`src/rtl/nes_poll_scheduler.sv`:
```
// rtl/nes_poll_scheduler.sv - poll sequencer, button snapshot and sticky press events for the NES pad interface
// Optional NES_POLL_DEBOUNCE_EN: a snapshot bit only changes after two consecutive captures agree.
module nes_poll_scheduler #(
   parameter int NUM_CONTROLLERS = 4,
   parameter int POLL_PERIOD     = 16667,
   parameter int TIMEOUT_CYCLES  = 64
) (
   input  logic                         clk,
   input  logic                         rst,
   input  logic                         enable_i,
   input  logic                         req_i,
   input  logic                         ack_i,
   output logic                         start_fetch_o,
   input  logic                         valid_i,
   input  logic [8*NUM_CONTROLLERS-1:0] data_LIST_i,
   output logic [8*NUM_CONTROLLERS-1:0] snapshot_o,
   output logic [8*NUM_CONTROLLERS-1:0] pressed_o,
   output logic                         update_o,
   output logic                         busy_o,
   output logic                         fault_o
);

   localparam int W   = 8 * NUM_CONTROLLERS;
   localparam int TW  = ($clog2(POLL_PERIOD) > 0) ? $clog2(POLL_PERIOD) : 1;
   localparam int WDW = ($clog2(TIMEOUT_CYCLES) > 8) ? $clog2(TIMEOUT_CYCLES) : 8;
   localparam logic [TW-1:0]  TIMER_RELOAD = TW'(POLL_PERIOD - 1);
   localparam logic [WDW-1:0] WD_LAST      = WDW'(TIMEOUT_CYCLES - 1);

   typedef enum logic [2:0] {
      S_IDLE,
      S_ISSUE,
      S_WAIT_BUSY,
      S_WAIT_DONE,
      S_CAPTURE
   } state_e;

   state_e         state_q, state_d;
   logic [TW-1:0]  timer_q, timer_d;
   logic           pending_q, pending_d;
   logic [WDW-1:0] wd_q, wd_d;
   logic           fault_q, fault_d;
   logic [W-1:0]   snapshot_q, snapshot_d;
   logic [W-1:0]   pressed_q, pressed_d;
   logic [W-1:0]   snap_capture;
   logic           timer_expire;
   logic           wd_timeout;
   logic           timeout_hit;

   assign timer_expire = enable_i && (timer_q == '0);
   assign wd_timeout   = (wd_q == WD_LAST);
   // Progress on valid_i wins over a watchdog expiry in the same cycle.
   assign timeout_hit  = wd_timeout &&
                         (((state_q == S_WAIT_BUSY) &&  valid_i) ||
                          ((state_q == S_WAIT_DONE) && !valid_i));

`ifdef NES_POLL_DEBOUNCE_EN
   logic [W-1:0] cand_q, cand_d;
   logic [W-1:0] disagree;

   assign disagree     = data_LIST_i ^ cand_q;
   assign snap_capture = (data_LIST_i & ~disagree) | (snapshot_q & disagree);
   assign cand_d       = (state_q == S_CAPTURE) ? data_LIST_i : cand_q;

   always_ff @(posedge clk) begin
      if (rst) begin
         cand_q <= '0;
      end else begin
         cand_q <= cand_d;
      end
   end
`else
   assign snap_capture = data_LIST_i;
`endif

   always_ff @(posedge clk) begin
      if (rst) begin
         state_q <= S_IDLE;
      end else begin
         state_q <= state_d;
      end
   end

   always_comb begin
      state_d = state_q;
      case (state_q)
         S_IDLE: begin
            if (pending_q && valid_i) state_d = S_ISSUE;
         end
         S_ISSUE: begin
            state_d = S_WAIT_BUSY;
         end
         S_WAIT_BUSY: begin
            if (!valid_i)        state_d = S_WAIT_DONE;
            else if (wd_timeout) state_d = S_IDLE;
         end
         S_WAIT_DONE: begin
            if (valid_i)         state_d = S_CAPTURE;
            else if (wd_timeout) state_d = S_IDLE;
         end
         S_CAPTURE: begin
            state_d = S_IDLE;
         end
         default: begin
            state_d = S_IDLE;
         end
      endcase
   end

   always_comb begin
      start_fetch_o = (state_q == S_ISSUE);
      update_o      = (state_q == S_CAPTURE);
      busy_o        = (state_q != S_IDLE);
   end

   always_comb begin
      timer_d = timer_q;
      if (enable_i) timer_d = timer_expire ? TIMER_RELOAD : timer_q - 1'b1;

      // A source event during ISSUE re-arms pending so another poll follows.
      pending_d = ((state_q == S_ISSUE) ? 1'b0 : pending_q) | timer_expire | req_i;

      wd_d = wd_q;
      case (state_q)
         S_ISSUE:     wd_d = '0;
         S_WAIT_BUSY: wd_d = valid_i ? wd_q + 1'b1 : '0;
         S_WAIT_DONE: wd_d = wd_q + 1'b1;
         default:     wd_d = wd_q;
      endcase

      fault_d = fault_q;
      if (timeout_hit)                 fault_d = 1'b1;
      else if (state_q == S_CAPTURE)   fault_d = 1'b0;

      snapshot_d = snapshot_q;
      pressed_d  = ack_i ? '0 : pressed_q;
      if (state_q == S_CAPTURE) begin
         snapshot_d = snap_capture;
         pressed_d  = (pressed_q & ~{W{ack_i}}) | (snap_capture & ~snapshot_q);
      end
   end

   always_ff @(posedge clk) begin
      if (rst) begin
         timer_q    <= TIMER_RELOAD;
         pending_q  <= 1'b0;
         wd_q       <= '0;
         fault_q    <= 1'b0;
         snapshot_q <= '0;
         pressed_q  <= '0;
      end else begin
         timer_q    <= timer_d;
         pending_q  <= pending_d;
         wd_q       <= wd_d;
         fault_q    <= fault_d;
         snapshot_q <= snapshot_d;
         pressed_q  <= pressed_d;
      end
   end

   assign snapshot_o = snapshot_q;
   assign pressed_o  = pressed_q;
   assign fault_o    = fault_q;

endmodule

```
`config.mk`:
```
export PLATFORM = ihp-sg13g2
export DESIGN_NAME = nes_poll_scheduler
export DESIGN_NICKNAME = d
export VERILOG_FILES = /design/src/rtl/nes_poll_scheduler.sv
export SDC_FILE = /design/constraint.sdc
export NUM_CORES = 1
export LEC_CHECK = 0
export BUFFER_PORTS_ARGS = -buffer_cell sg13g2_buf_1
export CAP_MARGIN = 5
export CORE_MARGIN = 20
export CORE_UTILIZATION = 45
export CTS_CLUSTER_SIZE = 4
export DETAILED_ROUTE_END_ITERATION = 10
export HOLD_SLACK_MARGIN = 0.02
export PLACE_DENSITY = 0.7
export SLEW_MARGIN = 20
export SYNTH_ARGS = -nofsm -noshare
export SYNTH_HDL_FRONTEND = slang
export SYNTH_SLANG_ARGS = --single-unit
```
`constraint.sdc`:
```
create_clock -name clk -period 2.5 [get_ports clk]
set_clock_uncertainty 0.15 [all_clocks]
set_input_delay 0.5 -clock clk [delete_from_list [all_inputs] [get_ports clk]]
set_output_delay 0.5 -clock clk [all_outputs]
set_load 0.1 [all_outputs]
```
* After elaboration in Yosys (flattened, before gate mapping)
Cells that the tools add are included.
** Storage, ports and cells
- Flip-flop bits (word level) :: 92
- Word-level logic and storage cells :: 48
** Operators by class
- Add/sub/neg operators :: 2
- Multiplexer cells :: 13
- Bitwise logic cells :: 7
- Equality and inequality tests :: 6
- Reductions and logical operators :: 13
** Operators by type and width (count)
- bitwise AND 32 bit :: 2
- 2-to-1 mux 32 bit :: 2
- inverter 32 bit :: 2
- OR 32 bit :: 1
- one-hot mux 8 bit (3 select lines) :: 1
- logical NOT 15 bit :: 1
- 2-to-1 mux 15 bit :: 1
- subtractor 15 x 1 -> 15 bit (second input constant) :: 1
- 2-to-1 mux 3 bit :: 4
- one-hot mux 3 bit (4 select lines) :: 1
- adder 8 x 1 -> 8 bit (second input constant) :: 1
- equality test 8 x 6 -> 1 bit (second input constant) :: 1
- 2-to-1 mux 8 bit :: 1
- equality test 3 x 2 -> 1 bit (second input constant) :: 2
- nonzero test 3 bit :: 2
- logical AND 1 bit :: 5
- nonzero test 2 bit :: 2
- equality test 3 x 1 -> 1 bit (second input constant) :: 1
- equality test 3 bit (second input constant) :: 1
- logical NOT 3 bit :: 1
- 2-to-1 mux 1 bit :: 3
- inequality test 2 bit (second input constant) :: 1
- OR 1 bit :: 2
- logical NOT 1 bit :: 1
- logical OR 1 bit :: 1

* Depth between registers and ports, before layout
Gate-level depths: netlist of run 1.
- Depth after elaboration :: 5
- Gate-level depth with buffers :: 7
- Gate-level depth less buffers :: 5

* Least setup slack after synthesis of run 1
No wires, ideal clock.
- Path kind :: reg2out
- Start :: register state_q[0]
- End :: output port busy_o
- Slack :: 0.974 ns
- Cell stages (with the launch flop) :: 3
- Arrival time :: 0.876 ns
- Path through :: dfrbpq_1 > nor2_2 > nand2b_1
** Between the ends
- Cells in the longest elaborated chain, start to end :: 1
** Ends and longest elaborated chain
- from (decl) :: RTL line 37 : state_e state_q, state_d;
- from (signal assigned) :: RTL line 79 : state_q <= state_d;
- nonzero test 3 bit :: RTL line 112 : busy_o = (state_q != S_IDLE);
- to (decl) :: RTL line 19 : output logic busy_o,
No other way between the ends.

* Final worst setup path of run 1
- Start :: register state_q[0]
- End :: output port start_fetch_o
** Between the ends
- Cells in the longest elaborated chain, start to end :: 1
** Ends and longest elaborated chain
- equality test 3 x 1 -> 1 bit :: RTL line 110 : start_fetch_o = (state_q == S_ISSUE);
- to (decl) :: RTL line 13 : output logic start_fetch_o,
No other way between the ends.

==> flow_metrics.tcl, run 1 <==
set metrics [dict create \
    drv_slew 0 \
    grt_use_total 0.07047 \
    initial_core_util 0.4605 \
    path_depth 4 \
    diodes 0 \
    worstRegToRegCells 9 \
    worst-setup-path-type "reg2out" \
    fillers 950 \
    synthTopCellsByArea "dfrbpq_1 (58%), a21oi_1 (8.2%), nand2_1 (6.6%)" \
    drt-vias-per-instance 5.195 \
    die_y_um 171.3 \
    crit_family "buffers and inverters" \
    fmax_mhz 535.8 \
    max_slew_margin 0.8227 \
    gp_congestion 0.4835 \
    nets 697 \
    htree_num_levels 4 \
    rsz0062_at_grt "false" \
    drive_above_1_share 0.03480 \
    seqCellArea_um2 4507 \
    period_share 0.7466 \
    ys_ff_latch 92 \
    drc_errors 0 \
    first_pass_iters 4 \
    cp-start-kind "flip-flop" \
    syn_avg_cell_area_um2 17.87 \
    max_stage_delay_ps 340 \
    worst_slew_pin_slew_ps 444.5 \
    vdd_ir_drop_max_mv 4.161 \
    io_pins 106 \
    row_count 34 \
    cts_made_buffers 17 \
    grt-ovfl-total 0 \
    crit_buf_inv 2 \
    drt-initial-drc-count 143 \
    grt_pass1_wl_mm 23.24 \
    slowest_stage "buf_1" \
    nWellTaps 0 \
    numClockSinks 92 \
    synth_seq_area_share 0.5812 \
    clk_pin_slew_ps 30 \
    grt_max_degree 17 \
    outcome "complete, but fails checks" \
    hold_buffers 0 \
    crit_chain "nor2b_1, nand2b_1, inv_1, buf_1" \
    cts_root_buffer "buf_4" \
    endpoint_kind "output pin" \
    power_density_nw_per_um2 315.3 \
    drv_fanout 1 \
    violations "fanout limit" \
    cts_setup_buffers 0 \
    clock_tree.buffer_depth 2 \
    finalHoldViolCount 0 \
    path_max_fanout 7 \
    hp-class "reg2reg" \
    cp.arrival_ps 1220 \
    synth_area_um2 7755 \
    port_buffers 105 \
    dp_hpwl_mm 12.06 \
    die_w_um 171.3 \
    die_area_um2 29340 \
    setup_viol 0 \
    insertion_delay_ps 330 \
    drtAntennaViolNets 0 \
    critPathRequiredTime_ps 1850 \
    period_needed_ps 1866 \
    drv_cap 0 \
    grt_pass1_vias 3541 \
    synth_top_area_frac 0.5812 \
    cts_tree "done" \
    hold_depth 2 \
    fin_util 0.5707 \
    synth_top_cell_by_area "dfrbpq_1" \
    yosys_warnings 1 \
    antenna_found_initial 0 \
    multi_input_area_um2 2930 \
    syn_to_final_growth_pct 23.94 \
    drt_wl_total_mm 14.85 \
    yosys.cell_types.count 31 \
    fin_tns_setup_ps 0 \
    fp.coreArea_um2 16840 \
    total_power_mw 3.030 \
    num_vias 3434 \
    synthesis.instances 434 \
    cts_resized 0 \
    p_leak_nw 480.5 \
    routedWlPerCell_um 22.47 \
]
[cells in the mapped netlist]
cell / instances
buf_8: 3
or2_1: 4
nand2_1: 70
mux2_1: 4
o21ai_1: 4
nand2b_1: 37
nand4_1: 1
buf_1: 18
inv_2: 1
a21o_1: 2
a221oi_1: 1
and4_1: 1
or4_1: 3
nor2_1: 14
xnor2_1: 15
and2_1: 3
nand3_1: 7
nor4_1: 9
nor4_2: 1
dfrbpq_1: 92
inv_1: 7
or3_1: 3
tiehi: 1
a22oi_1: 1
buf_2: 7
nand2_2: 1
a21oi_1: 70
nor3_1: 17
nor2b_1: 4
nand3b_1: 32
nor2_2: 1
[metrics by stage]
stage | std cells | setup WS, ps | hold slack (ps) | cell area [um2]
2_1_floorplan | 525 | 973.8 | 137.8 | 8415
3_3_place_gp | 640 | 890.9 | 135.6 | 9197
3_5_place_dp | 640 | 850.5 | 139.5 | 9197
4_1_cts | 661 | 610.1 | 150.6 | 9611
5_1_grt | 661 | 535.6 | 164.2 | 9611
6_report | 661 | 633.5 | 145.5 | 9611
[area by class of cell]
type,instances,area share
Clock inverter,4,0.002265
Tie cell,92,0.06947
Sequential cell,92,0.4689
Timing Repair Buffer,143,0.1089
Multi-Input combinational cell,305,0.3049
Clock buffer,17,0.04078
Inverter,8,0.004720
[flip-flops by register name, summed over array words and instances, names as in the netlist]
| name | flops |
|---|---|
| snapshot_o | 32 |
| timer_q | 15 |
| pressed_o | 32 |
| state_q | 3 |
| wd_q | 8 |
| pending_q | 1 |
| fault_o | 1 |
[power by group]
part | total [mW] | switching [mW] | internal, mW
Sequential | 2.02 | 0.0138 | 2.01
Combinational | 0.165 | 0.114 | 0.0510
Clock | 0.844 | 0.356 | 0.487
Total | 3.03 | 0.485 | 2.55
[path summary, 6_finish.rpt]
kind / start / endpoint / slack, ps
worst max-delay path: state_q[0] / start_fetch_o / 630
worst min-delay path: pressed_o[18] / pressed_o[18] / 150
worst max register to register: state_q[0] / pressed_o[1] / 940
worst min register to register: pressed_o[18] / pressed_o[18] / 150
[cells by family after synthesis]
family | after synthesis | share of synthesized area
compound gates | 78 | 0.09312
xor+xnor | 15 | 0.02808
buf+inv | 36 | 0.04001
flops | 92 | 0.5812
mux | 4 | 0.009359
other cells | 1 | 0.0009359
simple gates | 208 | 0.2473
[cells in the final DEF, fill, tap and decap left out, types with 7 or more instances in the layout]
cell        n
nand2b_1   37
xnor2_1    15
buf_8      16
nor3_1     17
tiehi      92
nor2_1     14
inv_1      11
nand2_1    70
nor4_1      9
nand3b_1   32
a21oi_1    70
buf_1     141
nand3_1     7
dfrbpq_1   92
[worst reg2reg max path: stages, from the launching register on]
cell,delay (ps)
dfrbpq_1,240
nor2_2,100
nand2_2,70
inv_2,90
buf_1,130
buf_1,150
buf_1,160
buf_1,150
nand3b_1,110
a21oi_1,80
[metal layers]
metal   routed length [um]  vias to the layer above  GRT usage
Metal1                   -                     1911          -
Metal2                8305                     1502     0.1823
Metal3                6449                       21     0.1082
Metal4                  96                        0          0
Metal5                   0                        -          0
(Power assumes the default switching activity.)
==> run 2: changes to the inputs <==
PLACE_DENSITY = 0.72   (was 0.7)
clock period = 1.55 ns   (was 2.5 ns; I/O delays follow)
==> run 2 against run 1 <==
The run still ends with fanout limit unresolved; register-to-register slack worse by 760 ps; core utilization rose by 3.9 points; final area up 6.9%; cell count grew 6.8%; first-iteration DRC count decreased by 0.70%; die area stayed put; global-route usage up 0.23 points; combinational power is 110% higher; clock power grew 61%; critical path type unchanged.
==> flow_metrics.tcl, run 2 (synthesized netlist as in run 1, its figures left out) <==
set metrics [dict create \
    io_pins 106 \
    place_inst 647 \
    r2r_slack_ps 180 \
    power_density_nw_per_um2 482.9 \
    drv_slew 0 \
    seqCellArea_um2 4511 \
    setup_viol 0 \
    diodes 0 \
    fmax_mhz 669.0 \
    drt_wl_total_mm 15.70 \
    max_slew_margin 0.8152 \
    slowest_stage "dfrbpq_2" \
    crit_family "buffers and inverters" \
    syn_to_final_growth_pct 32.48 \
    drv_fanout 1 \
    period_share 0.9644 \
    finalHoldViolCount 0 \
    die_w_um 171.3 \
    crit_buf_inv 2 \
    grt_pass1_wl_mm 24.34 \
    drv_cap 0 \
    initial_core_util 0.4605 \
    critPathRequiredTime_ps 1090 \
    finalNonFillerCells 706 \
    fillers 896 \
    grt_pass1_vias 3762 \
    drtAntennaViolNets 0 \
    outcome "complete, but fails checks" \
    die_y_um 171.3 \
    endpoint_kind "output pin" \
    grt-ovfl-total 0 \
    gp_congestion 0.4856 \
    max_stage_delay_ps 210 \
    grt_use_total 0.07274 \
    cts_made_buffers 17 \
    worst-setup-path-type "reg2out" \
    total_power_mw 4.960 \
    num_vias 3637 \
    p_leak_nw 456.2 \
    drt-initial-drc-count 142 \
    row_count 34 \
    hp-class "in2reg" \
    path_max_fanout 4 \
    placed_area_um2 9277 \
    nets 742 \
    final_cell_mix "buf_1 (150), tiehi (92), dfrbpq_1 (90)" \
    multi_input_area_um2 2930 \
    cts_tree "done" \
    htree_num_levels 4 \
    setup_ws_ps 55.14 \
    routedWlPerCell_um 22.24 \
    fp.coreArea_um2 16840 \
    insertion_delay_ps 320 \
    finalHoldWorstSlack_ps 54.55 \
    cts_root_buffer "buf_4" \
    clk_pin_slew_ps 30 \
    drc_errors 0 \
    dp_hpwl_mm 12.10 \
    cp.arrival_ps 1030 \
    place_ws_ps 147.4 \
    fin_util 0.6100 \
    vdd_ir_drop_max_mv 3.766 \
    worst_slew_pin_slew_ps 463.4 \
    fin_tns_setup_ps 0 \
    antenna_found_initial 0 \
    clock_tree.buffer_depth 2 \
    mostFrequentLayoutCell "buf_1" \
    port_buffers 105 \
    die_area_um2 29340 \
    numClockSinks 92 \
    crit_chain "nor2b_1, nand2b_1, inv_1, buf_2" \
    drt-vias-per-instance 5.152 \
    drive_above_1_share 0.03966 \
    grt_max_degree 17 \
    period_needed_ps 1495 \
    cp-start-kind "flip-flop" \
    final_cell_area_um2 10270 \
    violations "fanout limit" \
    nWellTaps 0 \
    first_pass_iters 4 \
]
==> run 2: timing repair <==
action                                 CTS  global route
pin swaps                                0             1
gates resized for setup                  2             1
hold buffers                            32             1
setup endpoints to repair                2             1
endpoints found under the hold margin   44             1
setup buffers                            2             3
==> run 2: routing by layer <==
| layer | vias to the layer above | wire length, um | GRT usage |
|---|---|---|---|
| Metal5 | - | 2 | 0 |
| Metal3 | 42 | 6547 | 0.1080 |
| Metal1 | 1993 | - | - |
| Metal2 | 1600 | 8912 | 0.1930 |
| Metal4 | 2 | 238 | 0 |
==> run 2: cell type report <==
type	instances	area share
flip-flops and latches	92	0.4391
multi-input cells	305	0.2852
repair buffers	188	0.1657
tie cells	92	0.06499
clock buffers	17	0.03815
inverters	8	0.004769
clock inverters	4	0.002119
==> run 2: path summary, 6_finish.rpt <==
path | cells after the start | from | to
max | 4 | state_q[0] | start_fetch_o
min | 3 | enable_i | timer_q[0]
max reg2reg | 4 | timer_q[7] | timer_q[13]
min reg2reg | 2 | pressed_o[17] | pressed_o[17]
==> run 2: tightest hold or removal path: stages <==
cell	delay (ps)
buf_1	70
xnor2_1	80
nor3_1	30
==> run 2: report_power, final <==
group	switching [mW]	internal, mW
clock	0.576	0.784
combinational	0.201	0.138
sequential	0.0205	3.24
